--- config.mk ---
export PLATFORM = asap7
export DESIGN_NAME = prog_loader
export DESIGN_NICKNAME = d
export VERILOG_FILES = /design/src/rtl/prog_loader_pkg.sv /design/src/rtl/prog_loader_word_packer.sv /design/src/rtl/prog_loader.sv
export SDC_FILE = /design/constraint.sdc
export NUM_CORES = 1
export LEC_CHECK = 0
export BUFFER_PORTS_ARGS = -buffer_cell BUFx4_ASAP7_75t_R
export CAP_MARGIN = 25
export CORE_ASPECT_RATIO = 0.5
export CORE_UTILIZATION = 30
export CORNER = BC
export DETAILED_ROUTE_END_ITERATION = 16
export GPL_TIMING_DRIVEN = 0
export PLACE_DENSITY = 0.56
export RECOVER_POWER = 100
export SLEW_MARGIN = 15
export SYNTH_ARGS = -nofsm -noshare
export SYNTH_HDL_FRONTEND = slang
export SYNTH_HIERARCHICAL = 1
export SYNTH_MINIMUM_KEEP_SIZE = 0
export SYNTH_SLANG_ARGS = --single-unit
--- constraint.sdc ---
# times in ps, capacitances in fF
create_clock -name clk -period 239 [get_ports clk]
set_input_delay 35.85 -clock clk [delete_from_list [all_inputs] [get_ports clk]]
set_output_delay 35.85 -clock clk [all_outputs]
set_load 1 [all_outputs]
--- src/rtl/prog_loader_pkg.sv ---
// prog_loader_pkg: shared definitions for the boot-image loader.
//   - loader_state_t : FSM state encoding
//   - PL_SYNC_BYTE   : default frame start marker
//   - PL_MAX_WORDS   : default largest accepted word count
//   - field widths   : byte, word, address and word-count widths
package prog_loader_pkg;

  localparam int BYTE_W = 8;
  localparam int WORD_W = 32;
  localparam int ADDR_W = 8;
  localparam int CNT_W  = 7;

  localparam logic [BYTE_W-1:0] PL_SYNC_BYTE = 8'hA5;
  localparam int                PL_MAX_WORDS = 64;

  typedef enum logic [2:0] {
    ST_IDLE  = 3'd0,
    ST_COUNT = 3'd1,
    ST_DATA  = 3'd2,
    ST_WRITE = 3'd3,
    ST_CHECK = 3'd4,
    ST_DONE  = 3'd5,
    ST_ERROR = 3'd6
  } loader_state_t;

endpackage

--- src/rtl/prog_loader_word_packer.sv ---
// word_packer: assembles little-endian 32-bit words from a byte stream and
// keeps the running XOR checksum of every data byte in the frame.
//   clk, rst_n     : clock, asynchronous active-low reset
//   i_clear        : start of a new frame, clears index, word and checksum
//   i_byte_en      : i_byte is a data byte accepted this cycle
//   i_byte         : data byte
//   o_idx_last     : the next accepted byte completes the current word
//   o_word_next    : word value including i_byte (valid when completing)
//   o_csum         : XOR of all data bytes accepted since i_clear
module word_packer
  import prog_loader_pkg::*;
(
  input  logic              clk,
  input  logic              rst_n,
  input  logic              i_clear,
  input  logic              i_byte_en,
  input  logic [BYTE_W-1:0] i_byte,
  output logic              o_idx_last,
  output logic [WORD_W-1:0] o_word_next,
  output logic [BYTE_W-1:0] o_csum
);

  logic [1:0]        r_idx;
  logic [WORD_W-1:0] r_word;
  logic [BYTE_W-1:0] r_csum;

  // Bytes enter at the top and shift down, so after four bytes the first
  // one received sits in bits [7:0].
  assign o_word_next = {i_byte, r_word[WORD_W-1:BYTE_W]};
  assign o_idx_last  = (r_idx == 2'd3);
  assign o_csum      = r_csum;

  always_ff @(posedge clk or negedge rst_n) begin
    if (!rst_n) begin
      r_idx  <= '0;
      r_word <= '0;
      r_csum <= '0;
    end else if (i_clear) begin
      r_idx  <= '0;
      r_word <= '0;
      r_csum <= '0;
    end else if (i_byte_en) begin
      r_idx  <= r_idx + 2'd1;
      r_word <= o_word_next;
      r_csum <= r_csum ^ i_byte;
    end
  end

endmodule

--- src/rtl/prog_loader.sv ---
// prog_loader: receives a framed program image over a byte link, writes it
// word by word into instruction memory and holds the CPU in reset until a
// frame with a matching checksum has been loaded.
//   clk, rst           : clock, asynchronous active-low reset
//   in_data/in_valid   : byte stream from the host link
//   in_ready           : a byte transfers when in_valid and in_ready are high
//   imem_we/addr/wdata : instruction memory write port (one cycle per word)
//   cpu_hold           : 1 keeps the CPU in reset
//   done / err         : last frame loaded OK / rejected
//   words_loaded       : words written in the current or last frame
//
// state    | meaning
// ---------+---------------------------------------------------------
// IDLE     | waiting for sync byte, other bytes dropped
// COUNT    | expecting word count N
// DATA     | collecting the 4 bytes of a word
// WRITE    | one-cycle write strobe for the assembled word
// CHECK    | expecting checksum byte
// DONE     | frame good, CPU released, sync byte restarts a load
// ERROR    | frame rejected, CPU held, sync byte restarts a load
module prog_loader
  import prog_loader_pkg::*;
#(
  parameter logic [BYTE_W-1:0] SYNC_BYTE = PL_SYNC_BYTE,
  parameter int                MAX_WORDS = PL_MAX_WORDS
) (
  input  logic              clk,
  input  logic              rst,
  input  logic [BYTE_W-1:0] in_data,
  input  logic              in_valid,
  output logic              in_ready,
  output logic              imem_we,
  output logic [ADDR_W-1:0] imem_addr,
  output logic [WORD_W-1:0] imem_wdata,
  output logic              cpu_hold,
  output logic              done,
  output logic              err,
  output logic [CNT_W-1:0]  words_loaded
);

  localparam logic [BYTE_W-1:0] MAX_N = BYTE_W'(MAX_WORDS);

  loader_state_t     r_state;
  loader_state_t     w_next;
  logic [CNT_W-1:0]  r_n;
  logic [CNT_W-1:0]  r_words;
  logic [ADDR_W-1:0] r_addr;
  logic [WORD_W-1:0] r_wdata;

  logic              w_ready;
  logic              w_accept;
  logic              w_sync;
  logic              w_start;
  logic              w_byte_en;
  logic              w_idx_last;
  logic [WORD_W-1:0] w_word_next;
  logic [BYTE_W-1:0] w_csum;
  logic              w_count_bad;
  logic              w_last_word;

  // Ready is gated by reset so a host never sees a handshake while the
  // loader is being held in reset.
  assign w_ready     = (r_state != ST_WRITE);
  assign in_ready    = rst & w_ready;
  assign w_accept    = in_valid & in_ready;
  assign w_sync      = w_accept & (in_data == SYNC_BYTE);
  assign w_count_bad = (in_data == '0) || (in_data > MAX_N);
  assign w_last_word = ((r_words + CNT_W'(1)) == r_n);

  word_packer u_word_packer (
    .clk         (clk),
    .rst_n       (rst),
    .i_clear     (w_start),
    .i_byte_en   (w_byte_en),
    .i_byte      (in_data),
    .o_idx_last  (w_idx_last),
    .o_word_next (w_word_next),
    .o_csum      (w_csum)
  );

  always_ff @(posedge clk or negedge rst) begin
    if (!rst) begin
      r_state <= ST_IDLE;
    end else begin
      r_state <= w_next;
    end
  end

  always_comb begin
    w_next    = r_state;
    w_start   = 1'b0;
    w_byte_en = 1'b0;
    case (r_state)
      ST_IDLE, ST_DONE, ST_ERROR: begin
        if (w_sync) begin
          w_next  = ST_COUNT;
          w_start = 1'b1;
        end
      end
      ST_COUNT: begin
        if (w_accept) begin
          w_next = w_count_bad ? ST_ERROR : ST_DATA;
        end
      end
      ST_DATA: begin
        if (w_accept) begin
          w_byte_en = 1'b1;
          if (w_idx_last) begin
            w_next = ST_WRITE;
          end
        end
      end
      ST_WRITE: begin
        w_next = w_last_word ? ST_CHECK : ST_DATA;
      end
      ST_CHECK: begin
        if (w_accept) begin
          w_next = (in_data == w_csum) ? ST_DONE : ST_ERROR;
        end
      end
      default: begin
        w_next = ST_IDLE;
      end
    endcase
  end

  // Address and data are captured when the word completes so they are
  // already stable during WRITE and simply hold afterwards. N is capped at
  // MAX_WORDS (<= 64), so the address never needs more than 6 index bits.
  always_ff @(posedge clk or negedge rst) begin
    if (!rst) begin
      r_n     <= '0;
      r_words <= '0;
      r_addr  <= '0;
      r_wdata <= '0;
    end else begin
      if (w_start) begin
        r_words <= '0;
      end
      if ((r_state == ST_COUNT) && w_accept && !w_count_bad) begin
        r_n <= in_data[CNT_W-1:0];
      end
      if ((r_state == ST_DATA) && w_accept && w_idx_last) begin
        r_addr  <= {r_words[5:0], 2'b00};
        r_wdata <= w_word_next;
      end
      if (r_state == ST_WRITE) begin
        r_words <= r_words + CNT_W'(1);
      end
    end
  end

  assign imem_we      = (r_state == ST_WRITE);
  assign imem_addr    = r_addr;
  assign imem_wdata   = r_wdata;
  assign done         = (r_state == ST_DONE);
  assign err          = (r_state == ST_ERROR);
  assign cpu_hold     = (r_state != ST_DONE);
  assign words_loaded = r_words;

endmodule

==> results of run 1 <==
[cells in the mapped netlist, drive strengths merged]
cell type	instances	area, µm²
INV	87	3.88
NOR2	46	4.02
BUF	37	3.86
TIELO	1	0.0437
AOI21	3	0.350
OR4	5	0.510
AO221	1	0.160
NOR3	2	0.321
AO21	42	3.69
AND2	13	1.14
AND4	2	0.219
OR3	15	1.37
OA21	23	2.35
XNOR2	17	2.84
AO222	1	0.175
TIEHI	2	0.0875
DFFASRHQN	89	33.7
NAND2	46	4.02
XOR2	12	1.92
AND3	8	0.700
OAI21	7	0.816
OR5	1	0.117
OR2	1	0.0875
OA211	17	1.98
[critical path: cells and delay by family]
family                 cells  cell delay [ps]
buffers and inverters      4               78
and+or+nand+nor            5              110
[cells by family (layout without fill, tap and decap cells)]
family,after synthesis,in the layout,share of synthesized area (%)
simple gates,139,139,18.3
buf+inv,124,201,11.3
compound gates,94,94,13.9
flops,89,89,49.3
xor+xnor,29,29,6.97
other cells,3,91,0.192
[power breakdown]
| part | total (mW) | leakage [nW] | switching [mW] | internal, mW |
|---|---|---|---|---|
| Combinational | 1.41 | 30.8 | 0.578 | 0.831 |
| Sequential | 1.17 | 10.6 | 0.194 | 0.971 |
| Clock | 0.435 | 2.03 | 0.219 | 0.217 |
| Total | 3.01 | 43.4 | 0.990 | 2.02 |
[metrics by stage]
| stage | utilization, % | setup TNS, ps | hold WS [ps] | cell area (µm²) |
|---|---|---|---|---|
| 5_1_grt | 37.1 | 0 | 4.37 | 83.0 |
| 4_1_cts | 37.3 | 0 | 6.23 | 83.6 |
| 3_3_place_gp | 36.0 | -4494 | 47.9 | 80.7 |
| 2_1_floorplan | - | 0 | 18.9 | 72.3 |
| 6_report | 37.1 | 0 | 0.909 | 83.0 |
| 3_5_place_dp | 36.0 | -4505 | 48.2 | 80.7 |
[final cells by class]
class	count	area, µm²	area share [%]
tap	78	2.27	2.74
buffer	37	3.21	3.86
multi-input combinational	262	26.9	32.4
clock buffer	10	1.81	2.18
timing repair buffer	61	6.25	7.53
inverter	87	3.88	4.67
tie	91	3.98	4.79
clock inverter	6	0.977	1.18
sequential	89	33.7	40.6
[sequential cells by signal, summed over array words and instances (netlist names)]
register and count:
imem_wdata 32, r_n 7, u_word_packer/r_word 24, u_word_packer/r_idx 2, words_loaded 7, r_state 3, imem_addr 6, u_word_packer/o_csum 8
[final timing paths]
path / startpoint / endpoint / depth (start not counted)
min in group clk: in_data[1] / r_n[1]$_DFFE_PN0P_ / 2
min reg2reg: u_word_packer/r_word[13]$_DFFE_PN0P_ / imem_wdata[5]$_DFFE_PN0P_ / 2
max reg2reg: r_state[0]$_DFFE_PN0P_ / u_word_packer/r_word[13]$_DFFE_PN0P_ / 8
max in group asynchronous: rst / u_word_packer/o_csum[5]$_DFFE_PN0P_ / 1
max: rst / u_word_packer/r_idx[1]$_DFFE_PN0P_ / 9
min: rst / imem_wdata[7]$_DFFE_PN0P_ / 1
[what timing repair did]
item | 4_1_cts | 5_1_grt
gates cloned | 0 | 0
setup buffers | 1 | 0
pin swaps | 0 | 1
resized for setup | 4 | 2
setup endpoints to repair | 64 | 52
[metal layers]
metal	vias up	global-route usage, %	wire length (µm)
M1	1681	-	-
M2	2498	14.3	586
M3	193	10.5	631
M4	60	1.72	85
M5	0	1.51	40
M6	0	0	0
M7	-	0	0
==> impl_metrics.toml, run 1 <==
[outcome]
status = "completed"

[placed_design]
hpwl_um = 996
gp_congestion = 0.554
preCtsSetupSlack_ps = -72.9
port_buffers = 60
place_inst = 704

[route]
antenna_left = 0
avgRoutedWirePerCell_um = 1.86
via_count = 4432
routed_wl_mm = 1.34
viasPerCell = 6.15
drt_iter0_markers = 109
drt-pass1-iter-count = 2
route.detailed.drc = 0

[global_route]
grt_first_pass_wirelength_mm = 2.10
grt_start_max_net_pins = 92
grt_pass1_vias = 4031
grt_remaining_overflow = 0
grt_usage_pct = 5.67

[final_layout]
syn_to_final_growth_pct = 21.4
layout_common_cells = "DFFASRHQNx1, TIEHIx1, INVx1"
nets = 649
fill_cells = 1108
drive_above_1_share_pct = 31.1
fin_cells = 721
antennaDiodeCount = 0

[setup_path]
critPathMaxFanout = 91
rrSetupSlack_ps = 8
worst_path_most_repeated_cell = "BUFx6f"
cp-start-kind = "input port"
crit_path_end_kind = "flip-flop"
path_cells = "BUFx6f, NAND2x2, OR2x2, NOR3x1, AND2x2, BUFx6f, INVx3, BUFx3, AND3x1"
path_class = "input port to flip-flop"
crit_arrival_ps = 265
max_stage_delay_ps = 36
cp_data_required_time_ps = 266
slowest_stage = "NAND2x2"

[timing]
report.final.slew_viol_count = 0
rsz0062_at_grt = "no"
setup_ws_ps = 1.28
relSlewSlack_pct = 53.8
hold_viol = 0
fin_skew_ps = 2.59
setup_viol = 0
min_period_ps = 238
finalCritPeriodShare_pct = 99.5
fmax_mhz = 4210
worst_slew_pin_slew_ps = 148

[yosys]
netlist-cell-type-count = 34
ys_warn_count = 33
syn_inst = 478
avgSynthCellArea_um2 = 0.143
mappedNetlistArea_um2 = 68.4
synth-seq-cells = 89
ys_seq_area_share_pct = 49.3

[floorplanning]
dieArea_um2 = 296
rows = 39
die_y_um = 12.7
initial_utilization_pct = 30.5
ios = 63
die_w_um = 23.4
core_area_um2 = 224

[power]
ir_drop_mv = 8.20
cellPowerDensity_nw_per_um2 = 36200
p_leak_nw = 43.4
p_total_mw = 3.01

[cts]
numCtsBuffers = 9
cts_tree = "done"
htree_levels = 3
clk_latency_ps = 42
clkTransAtPathRegs_ps = 14
ctsHoldBuffers = 0
clock-root-buffer = "BUFx8"
clkSinkCount = 89
clk_path_buf_depth = 2

[run]
maxCapViolCount = 0

[worst_hold_path]
hold_class = "input port to asynchronous set/reset pin"
No activity file was read; power rests on OpenSTA's default activity.
==> inputs of run 2 (changes only) <==
- CTS_CLUSTER_DIAMETER: not set -> 50
- clock period: 239 -> 260 ps (I/O delays scaled with it)
==> run 2 against run 1 <==
Effect of this change: sequential share of layout area unchanged; critical path type unchanged; count of clock-buffer cells in the layout unchanged; sequential cell count unchanged; critical path depth unchanged; utilization did not move; largest cell class unchanged; worst hold slack improved by 13 ps; wire length fell by 0.22%; first-iteration DRC count down 4.6%; final cell count is the same; die area unchanged; clock skew shrank 0.068 ps.
==> impl_metrics.toml, run 2 (synthesized netlist as in run 1, its figures left out) <==
[outcome]
status = "completed"

[timing]
report.final.slew_viol_count = 0
fmax_mhz = 3890
relSlewSlack_pct = 47.8
fin_skew_ps = 2.52
setup_ws_ps = 2.92
setup_viol = 0
min_period_ps = 257
worst_slew_pin_slew_ps = 167
hold_viol = 0
rsz0062_at_grt = "no"
finalCritPeriodShare_pct = 98.9

[setup_path]
path_class = "input port to flip-flop"
critPathMaxFanout = 91
cp-start-kind = "input port"
cp_data_required_time_ps = 287
crit_path_end_kind = "flip-flop"
crit_arrival_ps = 284

[final_layout]
antennaDiodeCount = 0
drive_above_1_share_pct = 30.8
nets = 649
fill_cells = 1112
syn_to_final_growth_pct = 21.4
largest_reg_flops = 32
layout_common_cells = "DFFASRHQNx1, TIEHIx1, INVx1"
fin_cells = 721

[floorplanning]
core_area_um2 = 224
die_w_um = 23.4
initial_utilization_pct = 30.5
dieArea_um2 = 296
rows = 39
die_y_um = 12.7
ios = 63

[route]
wl_m2_um = 586
routed_wl_mm = 1.34
avgRoutedWirePerCell_um = 1.86
via_count = 4426
m3_length_um = 623
drt-pass1-iter-count = 2
route.detailed.drc = 0
viasPerCell = 6.14
routed-wl-m4_um = 84
drt_iter0_markers = 104
antenna_left = 0

[placed_design]
place_inst = 704
hpwl_um = 996
preCtsSetupSlack_ps = -55.0
gp_congestion = 0.554
port_buffers = 60

[cts]
numCtsBuffers = 9
ctsHoldBuffers = 0
clk_latency_ps = 42
clkSinkCount = 89
clock-root-buffer = "BUFx8"
clkTransAtPathRegs_ps = 14
htree_levels = 3
cts_tree = "done"
clk_path_buf_depth = 2

[global_route]
grt_start_max_net_pins = 92
grt_first_pass_wirelength_mm = 2.10
grt_remaining_overflow = 0
grt_usage_pct = 5.66
grt_pass1_vias = 4027

[power]
cellPowerDensity_nw_per_um2 = 33300
p_leak_nw = 43.5
p_total_mw = 2.76
ir_drop_mv = 7.54

[worst_hold_path]
hold_class = "input port to asynchronous set/reset pin"

[run]
maxCapViolCount = 0
## run 2: layout make-up
| cell class | instances | area [µm²] | area share (%) |
|---|---|---|---|
| plain buffers | 37 | 3.32 | 4.00 |
| clock buffers | 10 | 1.81 | 2.18 |
| clock inverters | 6 | 0.977 | 1.18 |
| inverters | 87 | 3.85 | 4.64 |
| multi-input cells | 262 | 26.9 | 32.3 |
| flip-flops and latches | 89 | 33.7 | 40.6 |
| well taps | 78 | 2.27 | 2.74 |
| tie cells | 91 | 3.98 | 4.79 |
| repair buffers | 61 | 6.23 | 7.50 |
## run 2: power breakdown
part | total [mW] | switching, mW | internal, mW
combinational | 1.29 | 0.530 | 0.761
sequential | 1.07 | 0.177 | 0.893
clock | 0.400 | 0.201 | 0.199
total | 2.76 | 0.908 | 1.85
## run 2: final timing paths
kind	startpoint	end	slack (ps)	cells after the start
max	rst	u_word_packer/r_idx[1]$_DFFE_PN0P_	3	9
min in group clk	in_data[1]	r_n[1]$_DFFE_PN0P_	20	2
max in group asynchronous	rst	u_word_packer/o_csum[2]$_DFFE_PN0P_	197	1
min reg2reg	u_word_packer/r_word[13]$_DFFE_PN0P_	imem_wdata[5]$_DFFE_PN0P_	47	2
min	rst	imem_wdata[7]$_DFFE_PN0P_	14	1
max reg2reg	r_state[2]$_DFFE_PN0P_	u_word_packer/r_idx[1]$_DFFE_PN0P_	23	10
## run 2: layer usage
layer | part of all wire [%] | vias up | track usage (%)
M1 | - | 1681 | -
M2 | 44 | 2480 | 14.2
M3 | 46 | 203 | 10.3
M4 | 6.3 | 62 | 1.73
M5 | 3.4 | 0 | 1.64
M6 | 0 | 0 | 0
M7 | 0 | - | 0
## run 2: critical path: stages
cell,delay (ps)
BUFx5,41
NAND2x2,39
OR2x2,23
NOR3x1,12
AND2x2,17
BUFx6f,16
INVx3,11
BUFx2,25
AND3x1,22
## run 2: metrics by stage
step                      instance area, µm²  util (%)  hold WS, ps  TNS [ps]
after floorplan                         72.3         -         22.1         0
after global placement                  80.7      36.0         47.9     -2940
after detailed placement                80.7      36.0         48.2     -2950
after CTS                               83.5      37.3         19.9         0
after global routing                    83.0      37.1         19.7         0
final                                   83.0      37.1         14.2         0
## run 2: repair_timing
action                     4_1_cts  5_1_grt
setup endpoints to repair       25       48
setup buffers                    0        1
gates resized for setup          2        1
==> inputs of run 3 (changes only) <==
- SYNTH_HIERARCHICAL: 1 -> not set
- SYNTH_MINIMUM_KEEP_SIZE: 0 -> not set
- clock period: 260 -> 290 ps (I/O delays scaled with it)
==> run 3 against run 2 <==
Effect of this change: register-to-register slack better by 7 ps; worst hold slack better by 1.7 ps; synthesized area is 2.0% lower; critical path depth is 3 lower; first-iteration DRC count is 13% higher; highest routed layer unchanged; die area is 1.8% lower; combinational power is 19% lower; sequential cell count stayed put.
==> impl_metrics.toml, run 3 <==
[placed_design]
gp_congestion = 0.550
port_buffers = 59
hpwl_um = 978
place_inst = 666

[yosys]
synth_simple_gate_area_share_pct = 18.1
yosysMostFrequentCell = "DFFASRHQNx1"
synth_common_cells = "DFFASRHQNx1, INVx1, OA21x2"
synth-compound-area-share_pct = 16.7
synthTopCellsByArea = "DFFASRHQNx1, OA21x2, NAND2x1"
synth-seq-cells = 89
avgSynthCellArea_um2 = 0.152
synth_ff_type = "DFFASRHQNx1"
synth_comb_area_leader = "simple AND/OR/NAND/NOR gates"
async_flop_share_pct = 100
syn_inst = 442
netlist-cell-type-count = 35
synth_top_cell_by_area = "DFFASRHQNx1"
ys_warn_count = 1
mappedNetlistArea_um2 = 67.0
synth_xor_area_share_pct = 6.74
ys_seq_area_share_pct = 50.3
synth_top_area_share_pct = 50.3
synthAdderAreaFrac_pct = 0

[floorplanning]
core_area_um2 = 217
initial_utilization_pct = 30.9
dieArea_um2 = 291
die_y_um = 12.6
die_w_um = 23.1
ios = 63
rows = 38

[timing]
hold_viol = 0
fmax_mhz = 3650
rsz0062_at_grt = "no"
fin_skew_ps = 4.38
setup_viol = 0
finalCritPeriodShare_pct = 94.5
holdWs_ps = 15.8
report.final.slew_viol_count = 0
worst_slew_pin_slew_ps = 248
setup_tns_ps = 0
min_period_ps = 274
relSlewSlack_pct = 22.4

[run]
maxCapViolCount = 0

[route]
routed-wl-m4_um = 88
drt-pass1-iter-count = 3
via_count = 4365
route.detailed.drc = 0
antenna_left = 0
viasPerCell = 6.40
maxUsedRoutingLayer = "M5"
m3_length_um = 611
avgRoutedWirePerCell_um = 1.96
wl_m2_um = 599
drt_iter0_markers = 117
routed_wl_mm = 1.34

[setup_path]
cp-start-kind = "flip-flop"
crit_arrival_ps = 231
crit_path_end_kind = "output pin"
critPathMaxFanout = 9
path_class = "flip-flop to output pin"
cp_data_required_time_ps = 247

[final_layout]
drive_above_1_share_pct = 32.7
antennaDiodeCount = 0
syn_to_final_growth_pct = 21.2
fin_cells = 682
nets = 612
layout_common_cells = "DFFASRHQNx1, TIEHIx1, BUFx4"
finish.utilization_pct = 37.5
largest_reg_flops = 32

[cts]
cts_setup_buffers = 0
clk_path_buf_depth = 2
ctsHoldBuffers = 0
cts_tree = "done"
clk_latency_ps = 51
numCtsBuffers = 9
clock-root-buffer = "BUFx4"
clkSinkCount = 89
cts_resized = 0
clkTransAtPathRegs_ps = 21
htree_levels = 3

[global_route]
grt_pass1_vias = 4150
grt_remaining_overflow = 0
grt_usage_pct = 5.83
grt_start_max_net_pins = 93
grt_first_pass_wirelength_mm = 2.17

[power]
ir_drop_mv = 5.29
p_int_mw = 1.48
p_sw_uw = 763
p_sw_share_pct = 34.0
p_total_mw = 2.24
p_leak_nw = 40.4
pwr-share-clk_pct = 13.5
combPwrFrac_pct = 46.2
cellPowerDensity_nw_per_um2 = 27600
seq_power_share_pct = 40.3

[worst_hold_path]
hold_class = "input port to asynchronous set/reset pin"

[outcome]
status = "completed"
-- run 3: metal layers --
metal / up-vias / track usage (%)
M1: 1650 / -
M3: 170 / 10.7
M7: - / 0
M6: 0 / 0
M5: 0 / 1.66
M2: 2491 / 14.3
M4: 54 / 2.07
-- run 3: through the flow --
stage,area (µm²),worst slack [ps]
after global routing,81.2,7.53
after CTS,81.6,21.0
final,81.2,15.8
after floorplan,70.9,67.6
after global placement,79.2,-23.5
after detailed placement,79.2,-25.7
-- run 3: worst paths after layout --
kind	start	endpoint	cells past startpoint	slack (ps)
worst min-delay path	rst	r_state[0]$_DFFE_PN0P_	1	16
worst max register to register	r_state[0]$_DFFE_PN0P_	u_word_packer.o_csum[0]$_DFFE_PN0P_	9	29
worst max-delay path	r_state[2]$_DFFE_PN0P_	imem_we	6	16
max in group asynchronous	rst	u_word_packer.r_word[21]$_DFFE_PN0P_	1	202
min in group clk	in_data[4]	r_n[4]$_DFFE_PN0P_	2	17
worst min register to register	u_word_packer.r_word[14]$_DFFE_PN0P_	u_word_packer.r_word[14]$_DFFE_PN0P_	1	45
-- run 3: kinds of logic (layout without fill, tap and decap cells) --
logic type,count (synthesis),in the layout
compound gates,99,99
xor+xnor,28,28
buf+inv,91,166
flops,89,89
other cells,2,91
simple gates,133,133
-- run 3: worst max-delay path, stage by stage (launching register included) --
cell	delay, ps
DFFASRHQNx1	41
BUFx2	25
INVx3	14
OR3x1	22
BUFx3	19
INVx1	29
BUFx4	28
-- run 3: power groups by stage --
| stage | Clock [mW] | Sequential, mW | Combinational (mW) |
|---|---|---|---|
| floorplan | 0 | 0.900 | 0.768 |
| global route | 0.322 | 0.917 | 1.09 |
| detailed placement | 0 | 0.921 | 1.05 |
| finish | 0.303 | 0.902 | 1.04 |
| global placement | 0 | 0.919 | 1.05 |
| CTS | 0.307 | 0.905 | 1.06 |
-- run 3: final cells by class --
class                      instances  area, µm²
clock buffer                      10       1.15
tap                               76       2.22
fill                            1096        135
buffer                            32       2.36
timing repair buffer              59       6.02
tie                               91       3.98
multi-input combinational        260       27.8
sequential                        89       33.7
inverter                          59       2.62
clock inverter                     6       1.30
